--- config.mk ---
export PLATFORM = asap7
export DESIGN_NAME = text_scanout_fetcher
export DESIGN_NICKNAME = d
export VERILOG_FILES = /design/src/rtl/text_scanout_fetcher.sv
export SDC_FILE = /design/constraint.sdc
export NUM_CORES = 1
export LEC_CHECK = 0
export BUFFER_PORTS_ARGS = -buffer_cell BUFx2_ASAP7_75t_R
export CAP_MARGIN = 10
export CORE_ASPECT_RATIO = 2
export CORE_MARGIN = 1
export CORE_UTILIZATION = 53
export CORNER = TC
export DETAILED_ROUTE_END_ITERATION = 10
export PLACE_DENSITY_LB_ADDON = 0.3
export SYNTH_ARGS = -nofsm -noshare
export SYNTH_HDL_FRONTEND = slang
export SYNTH_SLANG_ARGS = --single-unit
--- constraint.sdc ---
# times in ps, capacitances in fF
create_clock -name clk -period 370 [get_ports clk]
set_input_delay 37 -clock clk [delete_from_list [all_inputs] [get_ports clk]]
set_output_delay 37 -clock clk [all_outputs]
set_load 0.5 [all_outputs]
--- src/rtl/text_scanout_fetcher.sv ---
// text_scanout_fetcher
//
// Read side of the 80x30 text display. Takes the timing generator's pixel
// coordinates, fetches the character code from VRAM, then the glyph row from
// the font ROM, and emits one RGB332 pixel per clock. A blinking underline
// cursor is overlaid on the last two glyph lines of the cursor cell.
// Total latency from pixel input to rgb_out is fixed at LAT = 5 clocks.
// The syncs and the active flag pass through delay lines of the same depth.
//
// Ports:
//   clk, rst              system clock; synchronous active-low reset
//   pix_x, pix_y          pixel coordinates from the timing generator
//   pix_active            visible-area flag
//   h_sync_in, v_sync_in  syncs from the timing generator
//   vram_read_address     character cell address (row*80+col), registered
//   vram_read_data        ASCII code, valid one clock after the address
//   font_address          {ascii, glyph_line}, registered
//   font_data             glyph row, bit 7 = leftmost, valid one clock later
//   color_data            [7:0] foreground, [15:8] background (RGB332)
//   cursor_en, cursor_col, cursor_row   cursor control
//   rgb_out               RGB332 pixel
//   h_sync_out, v_sync_out, active_out  inputs delayed by LAT clocks

module text_scanout_fetcher #(
    parameter int COLS         = 80,
    parameter int ROWS         = 30,
    parameter int BLINK_FRAMES = 32
) (
    input  logic        clk,
    input  logic        rst,
    input  logic [9:0]  pix_x,
    input  logic [9:0]  pix_y,
    input  logic        pix_active,
    input  logic        h_sync_in,
    input  logic        v_sync_in,
    output logic [11:0] vram_read_address,
    input  logic [7:0]  vram_read_data,
    output logic [11:0] font_address,
    input  logic [7:0]  font_data,
    input  logic [15:0] color_data,
    input  logic        cursor_en,
    input  logic [6:0]  cursor_col,
    input  logic [4:0]  cursor_row,
    output logic [7:0]  rgb_out,
    output logic        h_sync_out,
    output logic        v_sync_out,
    output logic        active_out
);

    localparam int          LAT        = 5;
    localparam logic [6:0]  COLS_LIM   = 7'(COLS);
    localparam logic [4:0]  ROWS_LIM   = 5'(ROWS);
    localparam logic [4:0]  BLINK_LAST = 5'(BLINK_FRAMES - 1);

    // Pixel decode (stage 0)
    logic [6:0]  col;
    logic [4:0]  row;
    logic [3:0]  glyph_line;
    logic [2:0]  sub;
    logic        in_range;
    logic [11:0] cell_address;
    logic        cursor_hit;
    logic        unused_pix_y;

    // Stage 1..4 carried fields
    logic [3:0]  line_s1, line_s2;
    logic [2:0]  sub_s1, sub_s2, sub_s3, sub_s4;
    logic        inr_s1, inr_s2, inr_s3, inr_s4;
    logic        cur_s1, cur_s2, cur_s3, cur_s4;

    // LAT-deep delay lines for syncs and the active flag
    logic [LAT-1:0] hs_sr, vs_sr, act_sr;

    // Blink state
    logic        vs_prev;
    logic [4:0]  frame_count;
    logic        blink_phase;
    logic        frame_event;

    assign col          = pix_x[9:3];
    assign row          = pix_y[8:4];
    assign glyph_line   = pix_y[3:0];
    assign sub          = pix_x[2:0];
    // Only 30 rows exist, so pix_y[9] has no role in addressing.
    assign unused_pix_y = pix_y[9];

    assign in_range = pix_active && (col < COLS_LIM) && (row < ROWS_LIM);

    // row*80 as row*64 + row*16, so no multiplier is needed.
    assign cell_address = 12'({row, 6'b0}) + 12'({row, 4'b0}) + 12'(col);

    // Gating with in_range keeps an off-screen cursor position from ever matching.
    assign cursor_hit = cursor_en && blink_phase && in_range
                        && (col == cursor_col) && (row == cursor_row)
                        && (glyph_line >= 4'd14);

    assign frame_event = v_sync_in && !vs_prev;

    // Address pipeline: VRAM address out at T+1, the returned character
    // forms the font address at T+3, and the glyph row is consumed at T+4.
    always_ff @(posedge clk) begin
        if (!rst) begin
            vram_read_address <= 12'd0;
            font_address      <= 12'd0;
            line_s1 <= 4'd0;  line_s2 <= 4'd0;
            sub_s1  <= 3'd0;  sub_s2  <= 3'd0;  sub_s3 <= 3'd0;  sub_s4 <= 3'd0;
            inr_s1  <= 1'b0;  inr_s2  <= 1'b0;  inr_s3 <= 1'b0;  inr_s4 <= 1'b0;
            cur_s1  <= 1'b0;  cur_s2  <= 1'b0;  cur_s3 <= 1'b0;  cur_s4 <= 1'b0;
        end else begin
            vram_read_address <= in_range ? cell_address : 12'd0;
            line_s1 <= glyph_line;
            sub_s1  <= sub;
            inr_s1  <= in_range;
            cur_s1  <= cursor_hit;

            line_s2 <= line_s1;
            sub_s2  <= sub_s1;
            inr_s2  <= inr_s1;
            cur_s2  <= cur_s1;

            font_address <= {vram_read_data, line_s2};
            sub_s3  <= sub_s2;
            inr_s3  <= inr_s2;
            cur_s3  <= cur_s2;

            sub_s4  <= sub_s3;
            inr_s4  <= inr_s3;
            cur_s4  <= cur_s3;
        end
    end

    // Sync and active delay lines. They are plain shift registers, so sync
    // polarity is preserved.
    always_ff @(posedge clk) begin
        if (!rst) begin
            hs_sr  <= '0;
            vs_sr  <= '0;
            act_sr <= '0;
        end else begin
            hs_sr  <= {hs_sr[LAT-2:0],  h_sync_in};
            vs_sr  <= {vs_sr[LAT-2:0],  v_sync_in};
            act_sr <= {act_sr[LAT-2:0], pix_active};
        end
    end

    assign h_sync_out = hs_sr[LAT-1];
    assign v_sync_out = vs_sr[LAT-1];
    assign active_out = act_sr[LAT-1];

    // Final pixel select. ~sub_s4 equals 7-sub, so bit 7 is the leftmost pixel.
    // color_data is sampled here, so a colour change shows on the next output.
    always_ff @(posedge clk) begin
        if (!rst) begin
            rgb_out <= 8'h00;
        end else if (!act_sr[LAT-2]) begin
            rgb_out <= 8'h00;
        end else if (inr_s4 && (font_data[~sub_s4] || cur_s4)) begin
            rgb_out <= color_data[7:0];
        end else begin
            rgb_out <= color_data[15:8];
        end
    end

    // Blink timer: counts rising edges of v_sync_in, and flips the cursor
    // phase every BLINK_FRAMES frames. The phase starts hidden after reset.
    always_ff @(posedge clk) begin
        if (!rst) begin
            vs_prev     <= 1'b0;
            frame_count <= 5'd0;
            blink_phase <= 1'b0;
        end else begin
            vs_prev <= v_sync_in;
            if (frame_event) begin
                if (frame_count == BLINK_LAST) begin
                    frame_count <= 5'd0;
                    blink_phase <= ~blink_phase;
                end else begin
                    frame_count <= frame_count + 5'd1;
                end
            end
        end
    end

endmodule

==> flow_summary.json, run 1 <==
{
  "ys_seq_area_share_pct": 47.2,
  "die-area_um2": 140,
  "synth_top_area_share_pct": 47.2,
  "syn-instance-count": 382,
  "ys_seq_elements": 81,
  "io_buffers": 103,
  "n_antenna_cell": 0,
  "p_int_mw": 0.392,
  "crit_family": "adder cells",
  "period_share_pct": 84.9,
  "num-nets-final": 582,
  "pwr_density_cell_mw_per_mm2": 8230,
  "crit_path_end_kind": "register",
  "crit_buf_inv": 3,
  "grt_pass1_vias": 3493,
  "rows": 50,
  "switching_share_pct": 25.1,
  "synth_flop_cell": "DFFHQNx1",
  "core_um2": 91.9,
  "synth.most_common_cell": "INVx1",
  "initialDrtViolationCount": 35,
  "setup_viol": 0,
  "io_pins": 105,
  "postCtsSetupRepairBufs": 0,
  "async_flop_share_pct": 0,
  "cp_max_fo": 9,
  "post-route-drc-count": 0,
  "dp_cells": 575,
  "preCtsSetupSlack_ps": -4.95,
  "hpwl_um": 702,
  "clk_latency_ps": 64,
  "p_comb_share_pct": 14.1,
  "area_delta_synth_final_pct": 27.1,
  "cts_max_path_buffers": 2,
  "cts_root_buf": "BUFx4",
  "wl_per_cell_um": 1.44,
  "regArea_um2": 23.6,
  "fin_cells": 615,
  "grt_pass1_wl_um": 1450,
  "max_slew_margin_pct": 58.7,
  "grt_usage_pct": 8.14,
  "cts.sink_count": 81,
  "initial_core_util_pct": 54.5,
  "tightest_slew_ps": 132,
  "fin_skew_ps": 3.81,
  "worst_path_largest_cell_delay_ps": 122,
  "drtPass1Iterations": 5,
  "drtAntennaViolNets": 0,
  "drive_gt1_share_pct": 51.5,
  "outcome": "complete, no violations",
  "leakage_nw": 55.9,
  "final_util_pct": 69.3,
  "hold_ws_ps": 4.10,
  "synth.area.top_cells": "DFFHQNx1 (47%), AND2x2 (13%), INVx1 (7.9%)",
  "required_ps": 429,
  "arrival_ps": 373,
  "syn_area_per_cell_um2": 0.131,
  "grt_setup_unrepaired": "no",
  "grt_max_degree": 32,
  "netlist_top_cells_count": "INVx1 (90), DFFHQNx1 (81), AND2x2 (74)",
  "finalCriticalPeriod_ps": 314,
  "die_y_um": 15.7,
  "fmax_ghz": 3.18,
  "synth_area_um2": 50.1,
  "synth_cell_types": 40,
  "gp_congestion": 0.563,
  "nFillCells": 491,
  "p_clk_share_pct": 34.6,
  "tns_ps": 0,
  "yosysTopAreaCell": "DFFHQNx1",
  "postLayoutSetupSlackWorst_ps": 55.8,
  "start_kind": "input pin",
  "switching_power_mw": 0.132,
  "hold_class": "in2reg",
  "grt-ovfl-total": 0,
  "multi_input_area_um2": 20.9,
  "hold_viol_final": 0,
  "drt-vias-per-instance": 5.56,
  "crit_type": "in2reg",
  "htree_levels": 3,
  "cap_viol_max_count": 0,
  "syn_nets": 454,
  "peakVddDrop_mv": 2.86,
  "yosys_warnings": 1,
  "cp_slowest_cell": "FAx1",
  "cts_tree": "built",
  "die_w_um": 8.87,
  "drt_wl_total_um": 885,
  "slew_violations": 0,
  "vias": 3419,
  "clk_pin_slew_worst_paths_ps": 28,
  "cts-buffers-inserted": 9,
  "path_cells": "BUFx2 -> INVx1 -> FAx1 -> FAx1 -> INVx1 -> OA21x2 -> AO21x1 -> AO22x1 -> AO21x1",
  "pwr-share-seq_pct": 51.4
}
## worst paths after layout
check | start | endpoint | slack (ps) | depth (start not counted)
worst max-delay path | pix_y[4] | vram_read_address[9] | 56 | 9
worst min-delay path | h_sync_in | hs_sr[0] | 4 | 3
worst max register to register | sub_s4[0] | rgb_out[7] | 126 | 5
worst min register to register | line_s1[3] | line_s2[3] | 56 | 2
## kinds of logic after synthesis
family / count (synthesis) / share of synthesized area [%]
simple gates: 134 / 24.5
buf+inv: 107 / 11.0
flops: 81 / 47.2
compound gates: 41 / 11.1
xor+xnor: 16 / 5.12
fa+ha+maj: 3 / 1.08
## sequential cells by signal, summed over array words and instances, names as in the netlist, 4 cells and up
register	flops
vs_sr	5
frame_count	5
font_address	12
rgb_out	8
line_s2	4
act_sr	5
line_s1	4
vram_read_address	12
hs_sr	5
## metal layers
layer	up-vias	wire [um]	GRT usage (%)
M5	0	54	3.83
M7	-	0	0
M4	59	95	4.21
M1	1440	-	-
M6	0	0	0
M3	209	479	18.6
M2	1711	256	12.9
## power by group through the flow
| stage | logic (mW) | registers [mW] | clock network, mW |
|---|---|---|---|
| 2_1_floorplan | 0.0480 | 0.280 | 0 |
| 3_3_place_gp | 0.0680 | 0.280 | 0 |
| 3_5_place_dp | 0.0694 | 0.280 | 0 |
| 4_1_cts | 0.0736 | 0.269 | 0.184 |
| 5_1_grt | 0.0773 | 0.269 | 0.192 |
| 6_report | 0.0737 | 0.269 | 0.181 |
## through the flow
step,power [mW],area (um^2)
floorplan,0.328,50.1
detailed placement,0.349,59.5
global placement,0.348,59.5
CTS,0.527,63.6
global route,0.538,63.6
finish,0.524,63.6
## layout make-up
cell class              count  area share (%)
flip-flops and latches     81            37.1
multi-input cells         194            32.9
repair buffers            132            15.2
inverters                  92            6.41
well taps                 100            4.58
clock buffers              11            2.31
clock inverters             5            1.44
## what timing repair did
action / in CTS / in global routing
gates resized for setup: 0 / 0
hold endpoints to repair: 23 / 1
setup endpoints to repair: 0 / 0
hold buffers: 23 / 1
## worst min-delay path: cells and delay by family
kind	cells	cell delay, ps
simple gates	1	17
buf+inv	2	31
## layout by cell type, fill, tap and decap left out, types with 2 or more instances in the layout
cell type and n:
AND2x2 74, AND3x1 14, AND4x1 12, AND4x2 3, AO211x2 2, AO21x1 4, AO221x1 2, AO32x1 8
AOI211x1 2, AOI21x1 2, BUFx2 127, BUFx3 5, BUFx4 9, CKINVDCx5p33 2, DFFHQNx1 81, FAx1 2
INVx1 90, INVx5 2, NAND2x1 8, NOR2x1 3, NOR3x1 2, OA211x2 6, OA21x2 4, OA31x2 2
OAI21x1 3, OR3x1 13, OR3x2 2, XNOR2x2 8, XOR2x2 8
Note: power is estimated with default switching activity, not from simulation.
==> run 2, diff against run 1 <==
- CORE_UTILIZATION: 53 -> 48
- clock period: 370 -> 260 ps (I/O delays scaled with it)
==> run 2 against run 1 <==
  * Via count is 2.2% higher
  * Clock-buffer cell count fell by 2
  * Worst hold slack better by 1.8 ps
  * Critical path depth is 1 higher
  * Global-route usage is 0.27 points lower
  * Critical path type unchanged
  * Critical endpoint is now vram_read_address[11]
==> flow_summary.json, run 2 (synthesized netlist as in run 1, its figures left out) <==
{
  "design_area_um2": 67.3,
  "cts_max_path_buffers": 2,
  "cts-buffers-inserted": 9,
  "grt_pass1_vias": 3667,
  "cts_tree": "built",
  "arrival_ps": 308,
  "drtPass1Iterations": 4,
  "finalCriticalPeriod_ps": 255,
  "grt_usage_pct": 7.87,
  "io_pins": 105,
  "drt_wl_total_um": 913,
  "grt_setup_unrepaired": "no",
  "die_y_um": 16.4,
  "n_antenna_cell": 0,
  "drtAntennaViolNets": 0,
  "vias": 3494,
  "htree_levels": 3,
  "fin_skew_ps": 5.66,
  "rows": 53,
  "mostFrequentLayoutCells": "BUFx2 (159), INVx1 (88), DFFHQNx1 (81)",
  "dpl_cell_area_um2": 60.6,
  "grt_max_degree": 32,
  "leakage_nw": 59.4,
  "crit_type": "in2reg",
  "crit_path_end_kind": "register",
  "hold_viol_final": 0,
  "area_delta_synth_final_pct": 34.4,
  "core_um2": 103,
  "fmax_ghz": 3.92,
  "num-nets-final": 625,
  "tns_ps": 0,
  "die-area_um2": 152,
  "io_buffers": 103,
  "cts_root_buf": "BUFx4",
  "wl_per_cell_um": 1.38,
  "peakVddDrop_mv": 3.28,
  "max_slew_margin_pct": 74.8,
  "required_ps": 313,
  "grt_pass1_wl_um": 1520,
  "drive_gt1_share_pct": 55.6,
  "cap_viol_max_count": 0,
  "cts.sink_count": 81,
  "path_cells": "BUFx2 -> INVx1 -> FAx1 -> BUFx3 -> AND4x2 -> OA211x2 -> OR2x6 -> OR3x1 -> AND4x2 -> BUFx2",
  "slew_violations": 0,
  "largestRegisters": "font_address (12), vram_read_address (12), rgb_out (8)",
  "initialDrtViolationCount": 36,
  "hold_class": "in2reg",
  "worst_path_largest_cell_delay_ps": 60,
  "post-route-drc-count": 0,
  "grt-ovfl-total": 0,
  "start_kind": "input pin",
  "cp_max_fo": 5,
  "hpwl_um": 723,
  "tightest_slew_ps": 80.7,
  "finalPower_mw": 0.748,
  "mostFrequentLayoutCell": "BUFx2",
  "clk_pin_slew_worst_paths_ps": 33,
  "drt-vias-per-instance": 5.26,
  "gp_congestion": 0.552,
  "die_w_um": 9.22,
  "setup_viol": 0,
  "period_share_pct": 98.1,
  "cp_slowest_cell": "FAx1",
  "outcome": "complete, no violations",
  "initial_core_util_pct": 48.7,
  "pwr_density_cell_mw_per_mm2": 11100,
  "clk_latency_ps": 68
}
-- run 2: cell count changes in the layout (fill, tap and decap cells not counted), sizes merged --
cell     before  now
CKINVDC       2    3
BUF         143  184
INV          95   96
-- run 2: through the flow --
| stage | utilization [%] | instances | setup WS (ps) | hold slack (ps) |
|---|---|---|---|---|
| 3_3_place_gp | 59.0 | 591 | -41.9 | 48.6 |
| 5_1_grt | 65.5 | 664 | 1.33 | 2.11 |
| 6_report | 65.5 | 664 | 5.04 | 5.91 |
| 3_5_place_dp | 59.0 | 591 | -50.1 | 48.8 |
| 2_1_floorplan | - | 382 | -33.3 | 29.9 |
| 4_1_cts | 65.3 | 662 | 7.37 | 0.183 |
-- run 2: worst paths after layout --
check                                       start                     to  slack, ps  cells past startpoint
worst max-delay path                     pix_x[9]  vram_read_address[11]          5                     10
worst min-delay path            vram_read_data[1]        font_address[5]          6                      4
worst max register to register          sub_s4[0]             rgb_out[2]         19                      5
worst min register to register          act_sr[1]              act_sr[2]         56                      2
-- run 2: power breakdown --
| group | leakage (nW) | internal, mW | total, mW | switching [mW] |
|---|---|---|---|---|
| logic | 39.1 | 0.0699 | 0.118 | 0.0481 |
| clock network | 2.33 | 0.0865 | 0.248 | 0.161 |
| registers | 18.0 | 0.378 | 0.382 | 0.00431 |
-- run 2: cell type report --
type	count	area, um^2
inverters	92	4.16
well taps	106	3.09
clock inverters	7	1.59
multi-input cells	194	20.9
clock buffers	9	0.919
flip-flops and latches	81	23.6
fillers	545	35.5
repair buffers	175	13.0
-- run 2: per-layer routing --
layer / global-route usage (%) / vias to the layer above / wire (um)
M1: - / 1526 / -
M2: 12.0 / 1729 / 265
M3: 18.8 / 176 / 513
M4: 3.06 / 63 / 72
M5: 4.27 / 0 / 61
M6: 0 / 0 / 0
M7: 0 / - / 0
-- run 2: repair_timing --
action	in CTS	in global routing
setup endpoints to repair	0	1
setup buffers	0	1
gates resized for setup	0	1
hold buffers	55	1
endpoints found under the hold margin	30	1
-- run 2: critical path: cells and delay by family --
family / cells / cell delay [ps]
AOI/OAI and AO/OA: 1 / 31
and+or+nand+nor: 4 / 114
adders and majority gates: 1 / 60
buffers and inverters: 4 / 76
==> run 3, diff against run 2 <==
- CORE_ASPECT_RATIO: 2 -> 1.5
- HOLD_SLACK_MARGIN: default -> 3.0
- REMOVE_ABC_BUFFERS: default -> 1
==> run 3 against run 2 <==
  * Clock-buffer cell count increased by 3
  * Setup slack improved by 4.6 ps
  * Worst hold slack improved by 0.35 ps
  * Flip-flop and latch count unchanged
  * Sequential power about the same
  * Wire length decreased by 8.0%
  * Die area decreased by 1.1%
  * First-iteration DRC count increased by 83%
  * Total power decreased by 2.3%
  * Register-to-register slack improved by 4 ps
  * Critical endpoint is now vram_read_address[9]
  * Largest power group unchanged
==> flow_summary.json, run 3 (synthesized netlist as in run 1, its figures left out) <==
{
  "busiest_layer": "M3",
  "cts_max_path_buffers": 2,
  "fmax_ghz": 3.99,
  "multi_input_area_um2": 20.9,
  "io_buffers": 103,
  "nFillCells": 550,
  "cts_tree": "built",
  "num-nets-final": 619,
  "max_slew_margin_pct": 74.4,
  "area_delta_synth_final_pct": 31.0,
  "finalPower_mw": 0.730,
  "grt_util_m3_pct": 15.8,
  "dr_wl_m3_um": 433,
  "wl_m2_um": 269,
  "post-route-drc-count": 0,
  "gp_congestion": 0.543,
  "n_antenna_cell": 0,
  "grtUsagem4_pct": 3.22,
  "grt_max_degree": 37,
  "largestRegisters": "font_address (12), vram_read_address (12), rgb_out (8)",
  "mostFrequentLayoutCells": "BUFx2 (155), INVx1 (90), DFFHQNx1 (81)",
  "holdPathStages": 4,
  "required_ps": 319,
  "setup_viol": 0,
  "drt_wl_total_um": 840,
  "hpwl_um": 656,
  "cts-buffers-inserted": 9,
  "finalCriticalPeriod_ps": 250,
  "wl_per_cell_um": 1.30,
  "peakVddDrop_mv": 3.50,
  "die_w_um": 10.3,
  "crit_type": "in2reg",
  "dp_cells": 575,
  "path_cells": "BUFx2 -> INVx1 -> FAx1 -> BUFx3 -> FAx1 -> INVx1 -> OA21x2 -> AO21x1 -> AO22x1 -> AO21x1",
  "pwr_density_cell_mw_per_mm2": 11100,
  "leakage_nw": 58.4,
  "start_kind": "input pin",
  "wl_m4_um": 73,
  "slew_violations": 0,
  "die_y_um": 14.5,
  "r2r_end": "rgb_out[7]",
  "m2_usage_pct": 12.3,
  "cp_max_fo": 6,
  "grt_pass1_vias": 3564,
  "worstRegToRegCells": 5,
  "hold_viol_final": 0,
  "htree_levels": 3,
  "clk_latency_ps": 63,
  "regArea_um2": 23.6,
  "clk_pin_slew_worst_paths_ps": 24,
  "drtAntennaViolNets": 0,
  "fin_skew_ps": 3.96,
  "vias": 3410,
  "preCtsSetupSlack_ps": -70.4,
  "grt-ovfl-total": 0,
  "cts_root_buf": "BUFx4",
  "hold_class": "in2reg",
  "outcome": "complete, no violations",
  "crit_buf_inv": 4,
  "initial_core_util_pct": 48.8,
  "cp_slowest_cell": "FAx1",
  "timing.rr.start": "sub_s4[0]",
  "cap_viol_max_count": 0,
  "drtPass1Iterations": 4,
  "mostFrequentLayoutCell": "BUFx2",
  "arrival_ps": 309,
  "crit_path_end_kind": "register",
  "grt_setup_unrepaired": "no",
  "tns_ps": 0,
  "fin_cells": 644,
  "period_share_pct": 96.3,
  "drt-vias-per-instance": 5.30,
  "rows": 46,
  "min_from": "rst",
  "io_pins": 105,
  "grt_pass1_wl_um": 1440,
  "initialDrtViolationCount": 66,
  "hold_end": "act_sr[0]",
  "cp_num_cells": 10,
  "final_util_pct": 63.9,
  "grt_usage_pct": 7.30,
  "rrSetupSlack_ps": 22,
  "worst_path_largest_cell_delay_ps": 71,
  "postLayoutSetupSlackWorst_ps": 9.66,
  "die-area_um2": 150,
  "tightest_slew_ps": 81.9,
  "core_um2": 103,
  "cts.sink_count": 81,
  "drive_gt1_share_pct": 54.7,
  "crit_family": "adder cells"
}
==> run 3: worst min-delay path: cells and delay by family <==
kind,cells,cell delay (ps)
buffers and inverters,3,44
and+or+nand+nor,1,13
==> run 3: through the flow <==
stage / cell area, um^2 / hold slack [ps]
after floorplan: 48.6 / 27.9
after global placement: 60.0 / 48.6
after detailed placement: 60.0 / 48.8
after CTS: 65.5 / 3.54
after global routing: 65.6 / 3.31
final: 65.6 / 6.26
==> run 3: per-layer routing <==
layer	share of wire (%)	vias to the layer above
M7	0	-
M4	8.7	62
M2	32	1668
M5	7.6	2
M1	-	1515
M3	52	163
M6	0	0
==> run 3: cell type report <==
cell class                      count  share of cell area (%)
Inverter                           92                    6.22
Clock inverter                      4                   0.622
Multi-Input combinational cell    194                    31.9
Sequential cell                    81                    36.0
Clock buffer                       12                    2.07
Tap cell                           92                    4.09
Timing Repair Buffer              169                    19.1
==> run 3: power breakdown <==
group	leakage [nW]	switching (mW)	total, mW	internal [mW]
Combinational	38.2	0.0460	0.115	0.0688
Clock	2.17	0.131	0.233	0.102
Sequential	18.0	0.00447	0.383	0.378
==> run 3: timing repair <==
| action | in CTS | in global routing |
|---|---|---|
| resized for setup | 0 | 0 |
| hold endpoints to repair | 27 | 1 |
| hold buffers | 51 | 1 |
| endpoints found under the setup margin | 1 | 0 |
| setup buffers | 1 | 0 |
==> run 3: how the worst max path moves through the flow <==
| stage | from | end | slack [ps] |
|---|---|---|---|
| 6_report | pix_y[4] | vram_read_address[9] | 10 |
| 5_1_grt | pix_y[4] | vram_read_address[9] | 4 |
| 4_1_cts | pix_y[4] | vram_read_address[9] | 15 |
| 3_5_place_dp | pix_y[4] | vram_read_address[9] | -70 |
| 3_3_place_gp | pix_y[4] | vram_read_address[9] | -61 |
| 2_1_floorplan | pix_y[6] | vram_read_address[9] | -53 |
